`src/rtl/vector_alu_pipe.sv`:
```
// Purpose: multi-lane execute-stage ALU. One 3-bit op is applied to every dataSize-bit lane,
//          and lane 0 of operand2 can optionally be broadcast to all lanes.
// Latency: one cycle for non-mult ops; MUL_LAT cycles for mult (the MUL state lasts MUL_LAT-1 cycles).
// Backpressure: the result is held in HOLD until out_ready. in_ready is high in IDLE, or in HOLD
//               when out_ready is high, so non-mult ops stream at one beat per cycle.
// Ports: clk/rst_n (async active-low); in_valid/in_ready with operation_select, scalar_mode and
//        operand1/operand2 (lane i = bits [i*dataSize +: dataSize]); out_valid/out_ready with
//        result, neg_flag and zero_flag (one flag bit per lane).
module vector_alu_pipe #(
    parameter int dataSize = 8,
    parameter int lanes    = 4,
    parameter int MUL_LAT  = 2
) (
    input  logic                      clk,
    input  logic                      rst_n,
    input  logic                      in_valid,
    output logic                      in_ready,
    input  logic [2:0]                operation_select,
    input  logic                      scalar_mode,
    input  logic [lanes*dataSize-1:0] operand1,
    input  logic [lanes*dataSize-1:0] operand2,
    output logic                      out_valid,
    input  logic                      out_ready,
    output logic [lanes*dataSize-1:0] result,
    output logic [lanes-1:0]          neg_flag,
    output logic [lanes-1:0]          zero_flag
);
    localparam int VW = lanes * dataSize;
    localparam int CW = $clog2(MUL_LAT + 1);

    typedef enum logic [1:0] {IDLE, MUL, HOLD} state_t;

    state_t          state, next_state;
    logic [CW-1:0]   cnt;
    logic [2:0]      op_q;
    logic [VW-1:0]   a_q, b_q;
    logic [VW-1:0]   b_in;
    logic            accept, go_mul, mul_done, load_res;
    logic [2:0]      src_op;
    logic [VW-1:0]   src_a, src_b;
    logic [VW-1:0]   new_res;
    logic [lanes-1:0] new_neg, new_zero;

    // Broadcasting is folded into the captured operand, so the stored b_q already reflects scalar_mode.
    always_comb begin
        b_in = '0;
        for (int i = 0; i < lanes; i++) begin
            b_in[i*dataSize +: dataSize] = scalar_mode ? operand2[dataSize-1:0]
                                                       : operand2[i*dataSize +: dataSize];
        end
    end

    assign accept   = in_valid & in_ready;
    assign go_mul   = (operation_select == 3'b100) && (MUL_LAT > 1);
    assign mul_done = (state == MUL) && (cnt == CW'(1));
    assign load_res = (accept && !go_mul) || mul_done;

    // Single-cycle ops compute straight from the inputs on the accepting edge.
    // Mult computes from the captured copies when the counter expires.
    assign src_op = (state == MUL) ? op_q : operation_select;
    assign src_a  = (state == MUL) ? a_q  : operand1;
    assign src_b  = (state == MUL) ? b_q  : b_in;

    always_comb begin
        logic [dataSize-1:0] la, lb, lr;
        new_res  = '0;
        new_neg  = '0;
        new_zero = '0;
        for (int i = 0; i < lanes; i++) begin
            la = src_a[i*dataSize +: dataSize];
            lb = src_b[i*dataSize +: dataSize];
            case (src_op)
                3'b000:  lr = '0;
                3'b001:  lr = la ^ lb;
                3'b010:  lr = la + lb;
                3'b011:  lr = la - lb;
                3'b100:  lr = la * lb;
                3'b101:  lr = (lb >= dataSize'(dataSize)) ? '0 : (la >> lb);
                3'b110:  lr = (lb >= dataSize'(dataSize)) ? '0 : (la << lb);
                default: lr = la + dataSize'(1);
            endcase
            new_res[i*dataSize +: dataSize] = lr;
            new_zero[i] = (lr == '0);
            // A sign change is not reported when the lane result is zero.
            new_neg[i]  = (la[dataSize-1] != lr[dataSize-1]) && (lr != '0);
        end
    end

    // State register.
    always_ff @(posedge clk or negedge rst_n) begin
        if (!rst_n) state <= IDLE;
        else        state <= next_state;
    end

    // Next-state logic.
    always_comb begin
        next_state = state;
        case (state)
            IDLE: if (accept) next_state = go_mul ? MUL : HOLD;
            MUL:  if (cnt == CW'(1)) next_state = HOLD;
            HOLD: if (out_ready) next_state = accept ? (go_mul ? MUL : HOLD) : IDLE;
            default: next_state = IDLE;
        endcase
    end

    // Output logic. in_ready never looks at in_valid, and it is gated low while reset is asserted.
    always_comb begin
        in_ready  = rst_n && ((state == IDLE) || ((state == HOLD) && out_ready));
        out_valid = (state == HOLD);
    end

    // Operand capture, multiply counter and result registers.
    always_ff @(posedge clk or negedge rst_n) begin
        if (!rst_n) begin
            cnt       <= '0;
            op_q      <= '0;
            a_q       <= '0;
            b_q       <= '0;
            result    <= '0;
            neg_flag  <= '0;
            zero_flag <= '0;
        end else begin
            if (accept) begin
                op_q <= operation_select;
                a_q  <= operand1;
                b_q  <= b_in;
                if (go_mul) cnt <= CW'(MUL_LAT - 1);
            end else if (state == MUL) begin
                cnt <= cnt - CW'(1);
            end
            if (load_res) begin
                result    <= new_res;
                neg_flag  <= new_neg;
                zero_flag <= new_zero;
            end
        end
    end
endmodule
```
`config.mk`:
```
export PLATFORM = asap7
export DESIGN_NAME = vector_alu_pipe
export DESIGN_NICKNAME = d
export VERILOG_FILES = /design/src/rtl/vector_alu_pipe.sv
export SDC_FILE = /design/constraint.sdc
export NUM_CORES = 1
export LEC_CHECK = 0
export ABC_CLOCK_PERIOD_IN_PS = 1440
export BUFFER_PORTS_ARGS = -buffer_cell BUFx2_ASAP7_75t_R
export CORE_MARGIN = 1.5
export CORE_UTILIZATION = 55
export CORNER = BC
export CTS_CLUSTER_DIAMETER = 40
export CTS_CLUSTER_SIZE = 10
export DETAILED_ROUTE_END_ITERATION = 12
export PLACE_DENSITY = 0.75
export SLEW_MARGIN = 40
export SYNTH_ARGS = -nofsm -noshare
export SYNTH_HDL_FRONTEND = slang
export SYNTH_SLANG_ARGS = --single-unit
```
`constraint.sdc`:
```
# times in ps, capacitances in fF
create_clock -name clk -period 1440 [get_ports clk]
set_input_delay 216 -clock clk [delete_from_list [all_inputs] [get_ports clk]]
set_output_delay 216 -clock clk [all_outputs]
set_load 3 [all_outputs]
```
## Yosys cells after proc, flatten, opt, wreduce, memory -nomap -nowiden

Cells that the tools add are included.

| storage, ports and cells | value |
|---|---|
| register bits | 111 |
| input bits | 72 |

| operators by class | value |
|---|---|
| add/sub/neg operators | 13 |
| multiply operators | 4 |
| $lt $le $gt $ge | 4 |
| equal/unequal tests | 18 |
| shift operators | 8 |
| multiplexer cells | 27 |
| bitwise gates (word level) | 5 |
| reductions and logical operators | 24 |

Operator list:

| operator | count |
|---|---|
| $pmux W8 S7 | 4 |
| $mux W8 | 11 |
| $mux W32 | 2 |
| $add A8 B1 Y8 const B | 4 |
| $add A8 B8 Y8 | 4 |
| $ge A8 B4 Y1 const B | 4 |
| $logic_not A8 Y1 | 4 |
| $mul A8 B8 Y8 | 4 |
| $reduce_bool A8 Y1 | 4 |
| $shl A8 B8 Y8 | 4 |
| $shr A8 B8 Y8 | 4 |
| $sub A8 B8 Y8 | 4 |
| $xor A8 B8 Y8 | 4 |
| $mux W2 | 8 |
| $eq A3 B3 Y1 const B | 4 |
| $logic_and A1 B1 Y1 | 8 |
| $eq A3 B2 Y1 const B | 2 |
| $pmux W2 S3 | 1 |
| $eq A2 B1 Y1 const B | 2 |
| $ne A1 B1 Y1 | 4 |
| $ne A2 B1 Y1 const B | 2 |
| $ne A2 B2 Y1 const B | 2 |
| $eq A3 B1 Y1 const B | 1 |
| $logic_not A3 Y1 | 1 |
| other kinds (10) | 11 |

## Longest topological paths before layout

Gate-level depths: netlist of run 1.

| logic depth | value |
|---|---|
| word-level depth | 8 |
| mapped depth | 26 |
| depth with buffers taken out | 22 |

## Worst setup path before layout of run 1

OpenSTA, ideal clock, no wires.

| timing | value |
|---|---|
| path kind | input port to flip-flop |
| start | input port scalar_mode |
| end | register zero_flag[1] |
| arrival time | 727.8 ps |
| setup slack | 697.5 ps |
| stages on the path | 23 |
| path buffers | 5 |
| cell sequence | BUFx6f INVx3 BUFx6f BUFx6f AO221x1 AND2x2 BUFx2 BUFx2 AND2x2 XNOR2x2 XOR2x2 FAx1 OR3x1 MAJx2 FAx1 XNOR2x2 XNOR2x2 AO222x2 NOR2x1 OA211x2 AND3x1 AND2x2 AO31x2 |

| between the ends | value |
|---|---|
| word-level cells in the longest chain between the ends | 6 |
| elaborated cells between the ends (all ways) | 13 |
| those cells by class | add/sub: 2; mul: 1; order compare: 1; shift: 2; mux: 5; bitwise: 1; reduce/logical: 1 |

RTL lines:

| what | RTL line | text |
|---|---|---|
| from (decl) | 19 | `input logic scalar_mode,` |
| $mux W8 * | 48 | `b_in[i*dataSize +: dataSize] = scalar_mode ? operand2[dataSize-1:0]` |
| $mux W32 * | 62 | `assign src_b = (state == MUL) ? b_q : b_in;` |
| parallel branches: the longest is 2 deep, another holds $mul A8 B8 Y8 | -- |  |
| $pmux W8 S7 * | 72 | `case (src_op)` |
| $logic_not A8 Y1 * | 83 | `new_zero[i] = (lr == '0);` |
| to (signal assigned) | 134 | `zero_flag <= new_zero;` |
| to (decl) | 26 | `output logic [lanes-1:0] zero_flag` |

Every way passes the cells marked *.
A chain may end at the register's enable or synchronous reset.

## Final worst setup path of run 1

| timing | value |
|---|---|
| start | input port scalar_mode |
| end | register zero_flag[2] |

Same word-level chain as after synthesis.

==> flow_summary.yaml, run 1 <==
cts:
  postCtsSetupRepairBufs: 0
  cts-resized-gates: 0
  clk_pin_slew_ps: 29
  clock-sinks: 111
  clockBufferDepth: 2
  h-tree-depth: 3
  cts_hold_buffers: 0
  cts_tree: "done"
  clockRootBuffer: "BUFx4"
  clkLatencyLatePin_ps: 58
  numCtsBuffers: 9
floorplanning:
  die_area_sq_um: 560
  die_h_um: 23.7
  rows: 76
  initial_core_util: 0.555
  ios: 114
  die_w_um: 23.7
  core_sq_um: 423
cells_and_area:
  regArea_sq_um: 42.1
  final_area_sq_um: 245
  multi_input_area_sq_um: 175
  layout-drive-gt1-share: 0.375
  final_cells: 2237
  layout.nets: 2215
  diodes: 0
  n_fill_cell: 2356
  syn_to_final_growth_pct: 4.41
synthesis:
  yosysSeqAreaShare: 0.179
  yosys_warnings: 1
  synth_seq_cells: 111
  syn_area_sq_um: 235
  ys.flop_type: "DFFASRHQNx1"
  synth_top_area_cell: "DFFASRHQNx1"
  async_reset_ff_frac: 1.00
  synthTopCellsByArea: "DFFASRHQNx1, XNOR2x2, AND2x2"
  syn_area_per_cell_sq_um: 0.120
  syn-instance-count: 1965
  synth_top_cell_area_share: 0.179
  synth_cell_types: 52
drt:
  vias_per_cell: 8.78
  routedWlPerCell_um: 2.85
  drc: 0
  first_iter_violations: 584
  antenna_left: 0
  drtPass1Iterations: 4
  vias: 19600
  routed_wl_um: 6380
global_routing:
  grt_overflow: 0
  grt_pass1_vias: 17100
  grt_max_degree: 86
  grtUsageTotal: 0.133
  grt_pass1_wl_um: 9560
place:
  portBuffers: 113
  hpwl_um: 4770
  dp_cells: 2219
  dp_slack_ps: 644
  dpl-instance-area_sq_um: 243
  globalplace.congestion: 0.616
worst_setup_path:
  rr_startpoint: "state[0]"
  rr_endpoint: "neg_flag[0]"
  crit_path_end_kind: "flop"
  max_stage_delay_ps: 74
  worst-path-max-fanout: 49
  cp_cell_sequence: "BUFx2, INVx3, AO221x1, NAND2x1, NOR2x1, FAx1, XOR2x2, FAx1, FAx1, XNOR2x2, AO222x2, INVx1, OA21x2, AND3x1, AND4x1, AND4x1, AO32x1"
  required_ps: 1483
  critPathArrivalTime_ps: 789
  r2r_slack_ps: 738
  critPathLaunchType: "input pin"
  crit_slowest_cell: "FAx1"
  setup.worst_path.class: "input pin to flop"
  crit_top_cell: "FAx1"
  r2r_cells: 21
timing:
  min_period_ps: 746
  final-max-slew-violation-count: 0
  fin_worst_skew_ps: 6.03
  max_freq_mhz: 1340
  timing.final.crit_share: 0.518
  grt_setup_unrepaired: "false"
  tightestPinTransition_ps: 189
  fin_setup_tns_ps: 0
  setup_viol_count_final: 0
  hold_viol_final: 0
  setup_slack_ps: 694
  relSlewSlack: 0.409
min_path:
  hold_path_class: "flop to flop"
  min_from: "result[23]"
  hold_depth: 1
  min_to: "result[23]"
power:
  p_leak_nw: 153
  ir_worst_vdd_mv: 0.962
  power.density_nw_per_um2: 3320
run:
  maxCapViolCount: 0
run_status:
  outcome: "finished, final reports clean"
==> power breakdown <==
group          leakage [nW]  internal, mW  total [mW]  switching [mW]
Sequential             13.0         0.151       0.166          0.0152
Clock                  1.22        0.0191      0.0658          0.0467
Combinational           139         0.292       0.583           0.290
==> worst max-delay path, delay by kind of cell <==
family          cells  cell delay (ps)
xor+xnor            2               64
simple gates        5              153
buf+inv             3               63
compound gates      4              109
fa+ha+maj           3              165
==> cell usage after synthesis (3+ instances only) <==
cell,instances
AND2x2,187
AO21x1,177
INVx1,157
XNOR2x2,140
OA21x2,124
OR3x1,118
NAND2x1,112
DFFASRHQNx1,111
AND3x1,100
BUFx2,93
NOR2x1,78
FAx1,63
OA211x2,52
AO221x1,38
OAI21x1,37
OR2x2,37
OR4x1,36
AOI21x1,33
XOR2x2,32
AO32x1,30
BUFx3,27
AND4x1,24
MAJx2,24
AO22x1,14
AOI22x1,14
AOI211x1,11
AO222x2,10
AND5x1,9
OR5x1,9
AOI221x1,8
OA22x2,7
BUFx4f,6
NAND3x1,6
AO211x2,5
BUFx6f,4
INVx2,4
OA31x2,4
OAI22x1,4
AND2x4,3
XNOR2x1,3
==> per-layer routing <==
layer | wire length (um) | GRT usage | part of all wire | vias to the layer above
M3 | 3060 | 0.264 | 0.48 | 1875
M2 | 2120 | 0.314 | 0.33 | 10700
M6 | 2 | 0 | 0.00031 | 0
M5 | 132 | 0.0219 | 0.021 | 2
M7 | 0 | 0 | 0 | -
M1 | - | - | - | 6897
M4 | 1060 | 0.0488 | 0.17 | 156
==> cells in the final DEF, fill, tap and decap left out, drive strengths merged, types with 10 or more instances in the layout <==
cell	netlist	layout
AND4	24	24
AO222	10	10
XNOR2	143	143
AOI22	14	14
TIEHI	1	111
AND2	190	190
DFFASRHQN	111	111
FA	63	63
OR2	38	38
AO32	30	30
OR3	119	119
AOI21	33	33
XOR2	32	32
AO221	38	38
OA211	52	52
NAND2	114	114
BUF	131	134
INV	162	168
AO21	178	178
AOI211	11	11
OAI21	37	37
OR4	36	36
MAJ	24	24
AO22	14	14
OA21	124	124
AND3	100	100
NOR2	78	78
==> cells by family after synthesis <==
logic type | share of synthesized area
XOR/XNOR | 0.120
flip-flops | 0.179
buffers and inverters | 0.0753
other | 0.000186
AO/OA/AOI/OAI | 0.278
AND/OR/NAND/NOR | 0.279
adder cells (fa/ha/maj) | 0.0681
==> layout make-up <==
class	instances	area share
Tap cell	152	0.0181
Sequential cell	111	0.172
Timing Repair Buffer	125	0.0400
Inverter	162	0.0292
Clock inverter	7	0.00363
Multi-Input combinational cell	1560	0.714
Clock buffer	9	0.00374
Tie cell	111	0.0198
==> how the worst max path moves through the flow <==
stage | cells after the start | from | to
2_1_floorplan | 23 | scalar_mode | zero_flag[1]
3_3_place_gp | 19 | scalar_mode | zero_flag[2]
6_report | 17 | scalar_mode | zero_flag[2]
3_5_place_dp | 19 | scalar_mode | zero_flag[2]
5_1_grt | 19 | scalar_mode | zero_flag[2]
4_1_cts | 19 | scalar_mode | zero_flag[2]
==> flip-flops by register name, indices dropped and copies added (netlist names) <==
| register | flops |
|---|---|
| cnt | 2 |
| op_q | 3 |
| zero_flag | 4 |
| b_q | 32 |
| state | 2 |
| neg_flag | 4 |
| result | 32 |
| a_q | 32 |
==> through the flow <==
stage	hold slack [ps]	util	power [mW]
CTS	38.8	0.578	0.813
floorplan	37.2	-	0.680
global route	40.0	0.579	0.841
global placement	38.5	0.574	0.743
detailed placement	38.7	0.574	0.749
finish	38.7	0.579	0.815
(Power assumes the default switching activity.)
==> run 2, diff against run 1 <==
Settings changed: ABC_CLOCK_PERIOD_IN_PS 1440 to 660, PLACE_DENSITY 0.75 to 0.78.
Clock period 1440 ps to 660 ps, I/O delays scaled along.
==> run 2 against run 1 <==
Compared with the run above: setup slack got worse by 680 ps; sequential power rose by 120%; die area did not move; clock-buffer cell count rose by 1; global-route usage barely moved; register-to-register slack got worse by 720 ps; wire length fell by 0.36%; sequential cell count did not move; cell count rose by 1.6%; via count rose by 1.5%; final area rose by 1.8%; largest cell class unchanged; highest routed layer is now M7.
==> flow_summary.yaml, run 2 (same netlist as run 1, synthesis figures left out) <==
worst_setup_path:
  worst-path-max-fanout: 28
  crit_path_end_kind: "flop"
  crit_slowest_cell: "FAx1"
  setup.worst_path.class: "flop to flop"
  critPathLaunchType: "flop"
  max_stage_delay_ps: 66
  critPathArrivalTime_ps: 689
  rr_startpoint: "state[1]"
  crit_buf_inv: 4
  crit_cells: 19
  r2r_cells: 19
  r2r_slack_ps: 14
  required_ps: 703
  critPathTopFamily: "adder cells"
  cp_cell_sequence: "INVx2, BUFx6f, BUFx3, OR3x1, AND2x2, AND2x2, FAx1, XOR2x2, FAx1, MAJx2, FAx1, XNOR2x2, AO222x2, INVx1, OA21x2, AND3x1, AND4x1, AND4x1, AO32x1"
  crit_top_cell: "FAx1"
  startpoint: "state[1]"
timing:
  setup_viol_count_final: 0
  fin_worst_skew_ps: 5.34
  fin_setup_tns_ps: 0
  relSlewSlack: 0.490
  min_period_ps: 646
  timing.final.crit_share: 0.979
  max_freq_mhz: 1550
  grt_setup_unrepaired: "false"
  tightestPinTransition_ps: 163
  final-max-slew-violation-count: 0
  hold_viol_final: 0
place:
  globalplace.congestion: 0.625
  dp_cells: 2252
  portBuffers: 113
  hpwl_um: 4890
floorplanning:
  rows: 76
  die_area_sq_um: 560
  core_sq_um: 423
  die_w_um: 23.7
  die_h_um: 23.7
  ios: 114
  initial_core_util: 0.555
cts:
  postCtsSetupRepairBufs: 0
  h-tree-depth: 3
  clkLatencyLatePin_ps: 57
  numCtsBuffers: 9
  cts_tree: "done"
  clk_pin_slew_ps: 27
  clock-sinks: 111
  cts_hold_buffers: 0
  clockBufferDepth: 2
  clockRootBuffer: "BUFx4"
  cts-resized-gates: 0
power:
  ir_worst_vdd_mv: 2.38
  power.density_nw_per_um2: 7240
  p_leak_nw: 157
run_status:
  outcome: "finished, final reports clean"
drt:
  drc: 0
  routed_wl_um: 6350
  antenna_left: 0
  vias: 19900
  first_iter_violations: 628
  routedWlPerCell_um: 2.80
  vias_per_cell: 8.77
  drtPass1Iterations: 5
min_path:
  hold_depth: 1
  hold_path_class: "flop to flop"
  min_from: "result[23]"
cells_and_area:
  final_cell_mix: "AND2x2, AO21x1, INVx1"
  syn_to_final_growth_pct: 6.32
  final_cells: 2272
  top_regs: "a_q (32), b_q (32), result (32)"
  n_fill_cell: 2317
  multi_input_area_sq_um: 175
  diodes: 0
  layout_commonest_cell: "AND2x2"
  layout.nets: 2250
  regArea_sq_um: 42.1
  layout-drive-gt1-share: 0.385
global_routing:
  grt_pass1_wl_um: 9590
  grt_overflow: 0
  grtUsageTotal: 0.133
  grt_max_degree: 79
  grt_pass1_vias: 17500
run:
  maxCapViolCount: 0
-- run 2: changes by cell type in the layout (fill, tap and decap cells not counted), sizes merged --
cell     before  now
INV         168  163
BUF         134  170
CKINVDC       1    5
-- run 2: through the flow --
stage	hold slack (ps)	instance area (sq um)	util	setup WS (ps)	power [mW]
CTS	38.7	249	0.588	30.0	1.80
floorplan	37.2	240	-	30.3	1.48
detailed placement	38.7	246	0.581	7.91	1.65
finish	38.5	250	0.590	13.9	1.81
global route	40.5	250	0.590	5.63	1.87
global placement	38.5	246	0.581	16.6	1.64
-- run 2: path summary, 6_finish.rpt --
path | end
setup reg to reg | zero_flag[2]
setup / recovery | zero_flag[2]
hold / removal | result[23]
min in group asynchronous | a_q[31]
hold reg to reg | result[23]
max in group asynchronous | b_q[16]
-- run 2: area by class of cell --
class	instances	share of cell area
well taps	152	0.0177
tie cells	111	0.0194
repair buffers	160	0.0529
multi-input cells	1560	0.701
flip-flops and latches	111	0.168
clock inverters	6	0.00695
clock buffers	10	0.00461
inverters	162	0.0287
-- run 2: report_power, final --
part / leakage [nW] / switching, mW / internal (mW)
combinational: 142 / 0.636 / 0.652
sequential: 13.0 / 0.0336 / 0.330
clock: 1.57 / 0.104 / 0.0538
total: 157 / 0.773 / 1.04
-- run 2: routing by layer --
layer / global-route usage / part of all wire / wire [um]
M2: 0.323 / 0.32 / 2040
M3: 0.260 / 0.47 / 2970
M4: 0.0446 / 0.19 / 1180
M5: 0.0218 / 0.022 / 140
M6: 0.00185 / 0.0030 / 19
M7: 0 / 0.00016 / 1
==> run 3, diff against run 2 <==
Settings changed: ABC_AREA from default to 1, CORE_UTILIZATION 55 to 30, PLACE_DENSITY 0.78 to default.
==> run 3 against run 2 <==
Compared with the run above: fmax is 3.0% higher; die area up 86%; core utilization down 26 points; combinational power up 8%; worst hold slack about the same; critical path depth up 4; cell count is 20% higher; wire length is 11% higher; non-clock buffer count is 20 higher; critical endpoint is now neg_flag[2]; clock power grew 14%; clock-buffer cell count shrank 1.
==> flow_summary.yaml, run 3 <==
worst_setup_path:
  setup.worst_path.class: "flop to flop"
  critPathLaunchType: "flop"
  worst-path-max-fanout: 20
  critPathArrivalTime_ps: 660
  required_ps: 693
  crit_slowest_cell: "FAx1"
  max_stage_delay_ps: 55
  cp_cell_sequence: "BUFx6f, INVx8, NOR2x2, NAND2x1, NAND2x2, INVx1, NAND2x1, XOR2x2, AO32x1, FAx1, FAx1, FAx1, XOR2x2, XOR2x2, AND3x1, AOI221x1, OAI21x1, NOR3x1, NAND2x1, NOR2x1, NAND3x1, OAI21x1, OAI21x1"
  crit_path_end_kind: "flop"
drt:
  first_iter_violations: 439
  route.m3.wl_um: 3360
  route.m4.wl_um: 709
  routed_wl_um: 7040
  drtPass1Iterations: 4
  routedWlPerCell_um: 2.57
  m2Wirelength_um: 2870
  drc: 0
  vias: 19700
  vias_per_cell: 7.18
  antenna_left: 0
global_routing:
  grt_overflow: 0
  grt_pass1_vias: 17100
  grtUsageTotal: 0.0806
  grt_max_degree: 112
  grt_pass1_wl_um: 10400
cts:
  clkLatencyLatePin_ps: 49
  numCtsBuffers: 9
  clockBufferDepth: 2
  cts_tree: "done"
  cts_hold_buffers: 0
  h-tree-depth: 3
  clk_pin_slew_ps: 20
  clockRootBuffer: "BUFx8"
  clock-sinks: 111
synthesis:
  synth_cell_types: 44
  syn_area_sq_um: 257
  syn_area_per_cell_sq_um: 0.113
  syn-instance-count: 2268
  synth_seq_cells: 111
  async_reset_ff_frac: 1.00
  ys.flop_type: "DFFASRHQNx1"
  synth_top_cell_area_share: 0.164
  synth_top_area_cell: "DFFASRHQNx1"
  synthTopCellsByArea: "DFFASRHQNx1, NOR2x1, NAND2x1"
  yosysSeqAreaShare: 0.164
  yosys-top-cells-count: "NOR2x1, NAND2x1, INVx1"
  yosys_warnings: 1
  synth_most_common_cell: "NOR2x1"
power:
  total_power_mw: 1.95
  p_leak_nw: 162
  ir_worst_vdd_mv: 2.03
  power.density_nw_per_um2: 7000
cells_and_area:
  diodes: 0
  layout.nets: 2597
  syn_to_final_growth_pct: 8.09
  final_cells: 2737
  final_cell_mix: "NOR2x1, NAND2x1, INVx1"
  utilization: 0.326
  n_fill_cell: 4258
  layout_commonest_cell: "NOR2x1"
  layout-drive-gt1-share: 0.205
  top_regs: "a_q (32), b_q (32), result (32)"
timing:
  setup_viol_count_final: 0
  min_period_ps: 627
  fin_setup_tns_ps: 0
  final-max-slew-violation-count: 0
  fin_worst_skew_ps: 4.64
  relSlewSlack: 0.453
  timing.final.crit_share: 0.950
  setup_slack_ps: 32.7
  max_freq_mhz: 1590
  hold_viol_final: 0
  tightestPinTransition_ps: 175
  grt_setup_unrepaired: "false"
min_path:
  hold_path_class: "flop to flop"
floorplanning:
  rows: 108
  core_sq_um: 853
  die_h_um: 32.3
  die_w_um: 32.3
  ios: 114
  initial_core_util: 0.302
  die_area_sq_um: 1040
place:
  globalplace.congestion: 0.602
  dp_slack_ps: 6.12
  dp_cells: 2712
  hpwl_um: 5630
  portBuffers: 113
run:
  maxCapViolCount: 0
run_status:
  outcome: "finished, final reports clean"
run 3: cell types whose count changed after synthesis, moves of 48 or more:
| cell | previous run | this run |
|---|---|---|
| AND2x2 | 187 | 79 |
| NOR2x1 | 78 | 355 |
| NAND3x1 | 6 | 57 |
| NAND2x1 | 112 | 340 |
| OA21x2 | 124 | 37 |
| XOR2x2 | 32 | 90 |
| XNOR2x2 | 140 | 32 |
| INVx1 | 157 | 270 |
| OR3x1 | 118 | 4 |
| AND3x1 | 100 | 50 |
| AOI21x1 | 33 | 154 |
| OA211x2 | 52 | 4 |
| OAI21x1 | 37 | 202 |
run 3: area by class of cell:
type | count | area [sq um] | area share
well taps | 271 | 7.90 | 0.0284
repair buffers | 180 | 15.1 | 0.0543
flip-flops and latches | 111 | 42.1 | 0.151
clock buffers | 9 | 1.57 | 0.00566
tie cells | 111 | 4.86 | 0.0175
inverters | 285 | 12.8 | 0.0461
multi-input cells | 1764 | 193 | 0.692
clock inverters | 6 | 1.30 | 0.00466
run 3: stage by stage:
stage                     cell area [sq um]  hold WS (ps)
final                                   278          38.4
after global routing                    278          40.7
after CTS                               277          39.0
after detailed placement                274          38.8
after global placement                  274          38.9
after floorplan                         262          36.9
run 3: cell families after synthesis:
logic type / Yosys count / synth area share
AND/OR/NAND/NOR: 972 / 0.363
AO/OA/AOI/OAI: 600 / 0.255
buffers and inverters: 392 / 0.0886
XOR/XNOR: 123 / 0.0767
flip-flops: 111 / 0.164
adder cells (fa/ha/maj): 69 / 0.0530
other: 1 / 0.000170
run 3: worst paths after layout:
kind / start / end / slack [ps] / cells past startpoint
hold reg to reg: result[11] / result[11] / 38 / 1
setup / recovery: state[1] / neg_flag[2] / 33 / 23
max in group asynchronous: rst_n / a_q[1] / 537 / 3
hold / removal: result[11] / result[11] / 38 / 1
min in group asynchronous: rst_n / b_q[4] / 69 / 2
setup reg to reg: state[1] / neg_flag[2] / 33 / 23
run 3: repair_timing:
item,CTS,global route
endpoints found under the setup margin,0,7
setup buffers,0,6
resized for setup,0,0
hold endpoints to repair,0,0
run 3: metal layers:
metal | part of all wire | track usage | up-vias
M7 | 0 | 0 | -
M6 | 0.00085 | 0 | 0
M4 | 0.10 | 0.0218 | 96
M5 | 0.013 | 0.00914 | 5
M1 | - | - | 7386
M2 | 0.41 | 0.203 | 11100
M3 | 0.48 | 0.158 | 1096
run 3: where the power goes:
part           internal, mW  switching, mW  leakage [nW]
registers             0.326         0.0473          12.6
logic                 0.601          0.793           148
clock network        0.0711          0.109          1.96
run 3: worst max-delay path: cells and delay by family (launching register included):
family          cells  cell delay [ps]
compound gates      5               76
xor+xnor            3               82
fa+ha+maj           3              162
buf+inv             3               57
flops               1               45
simple gates        9              172
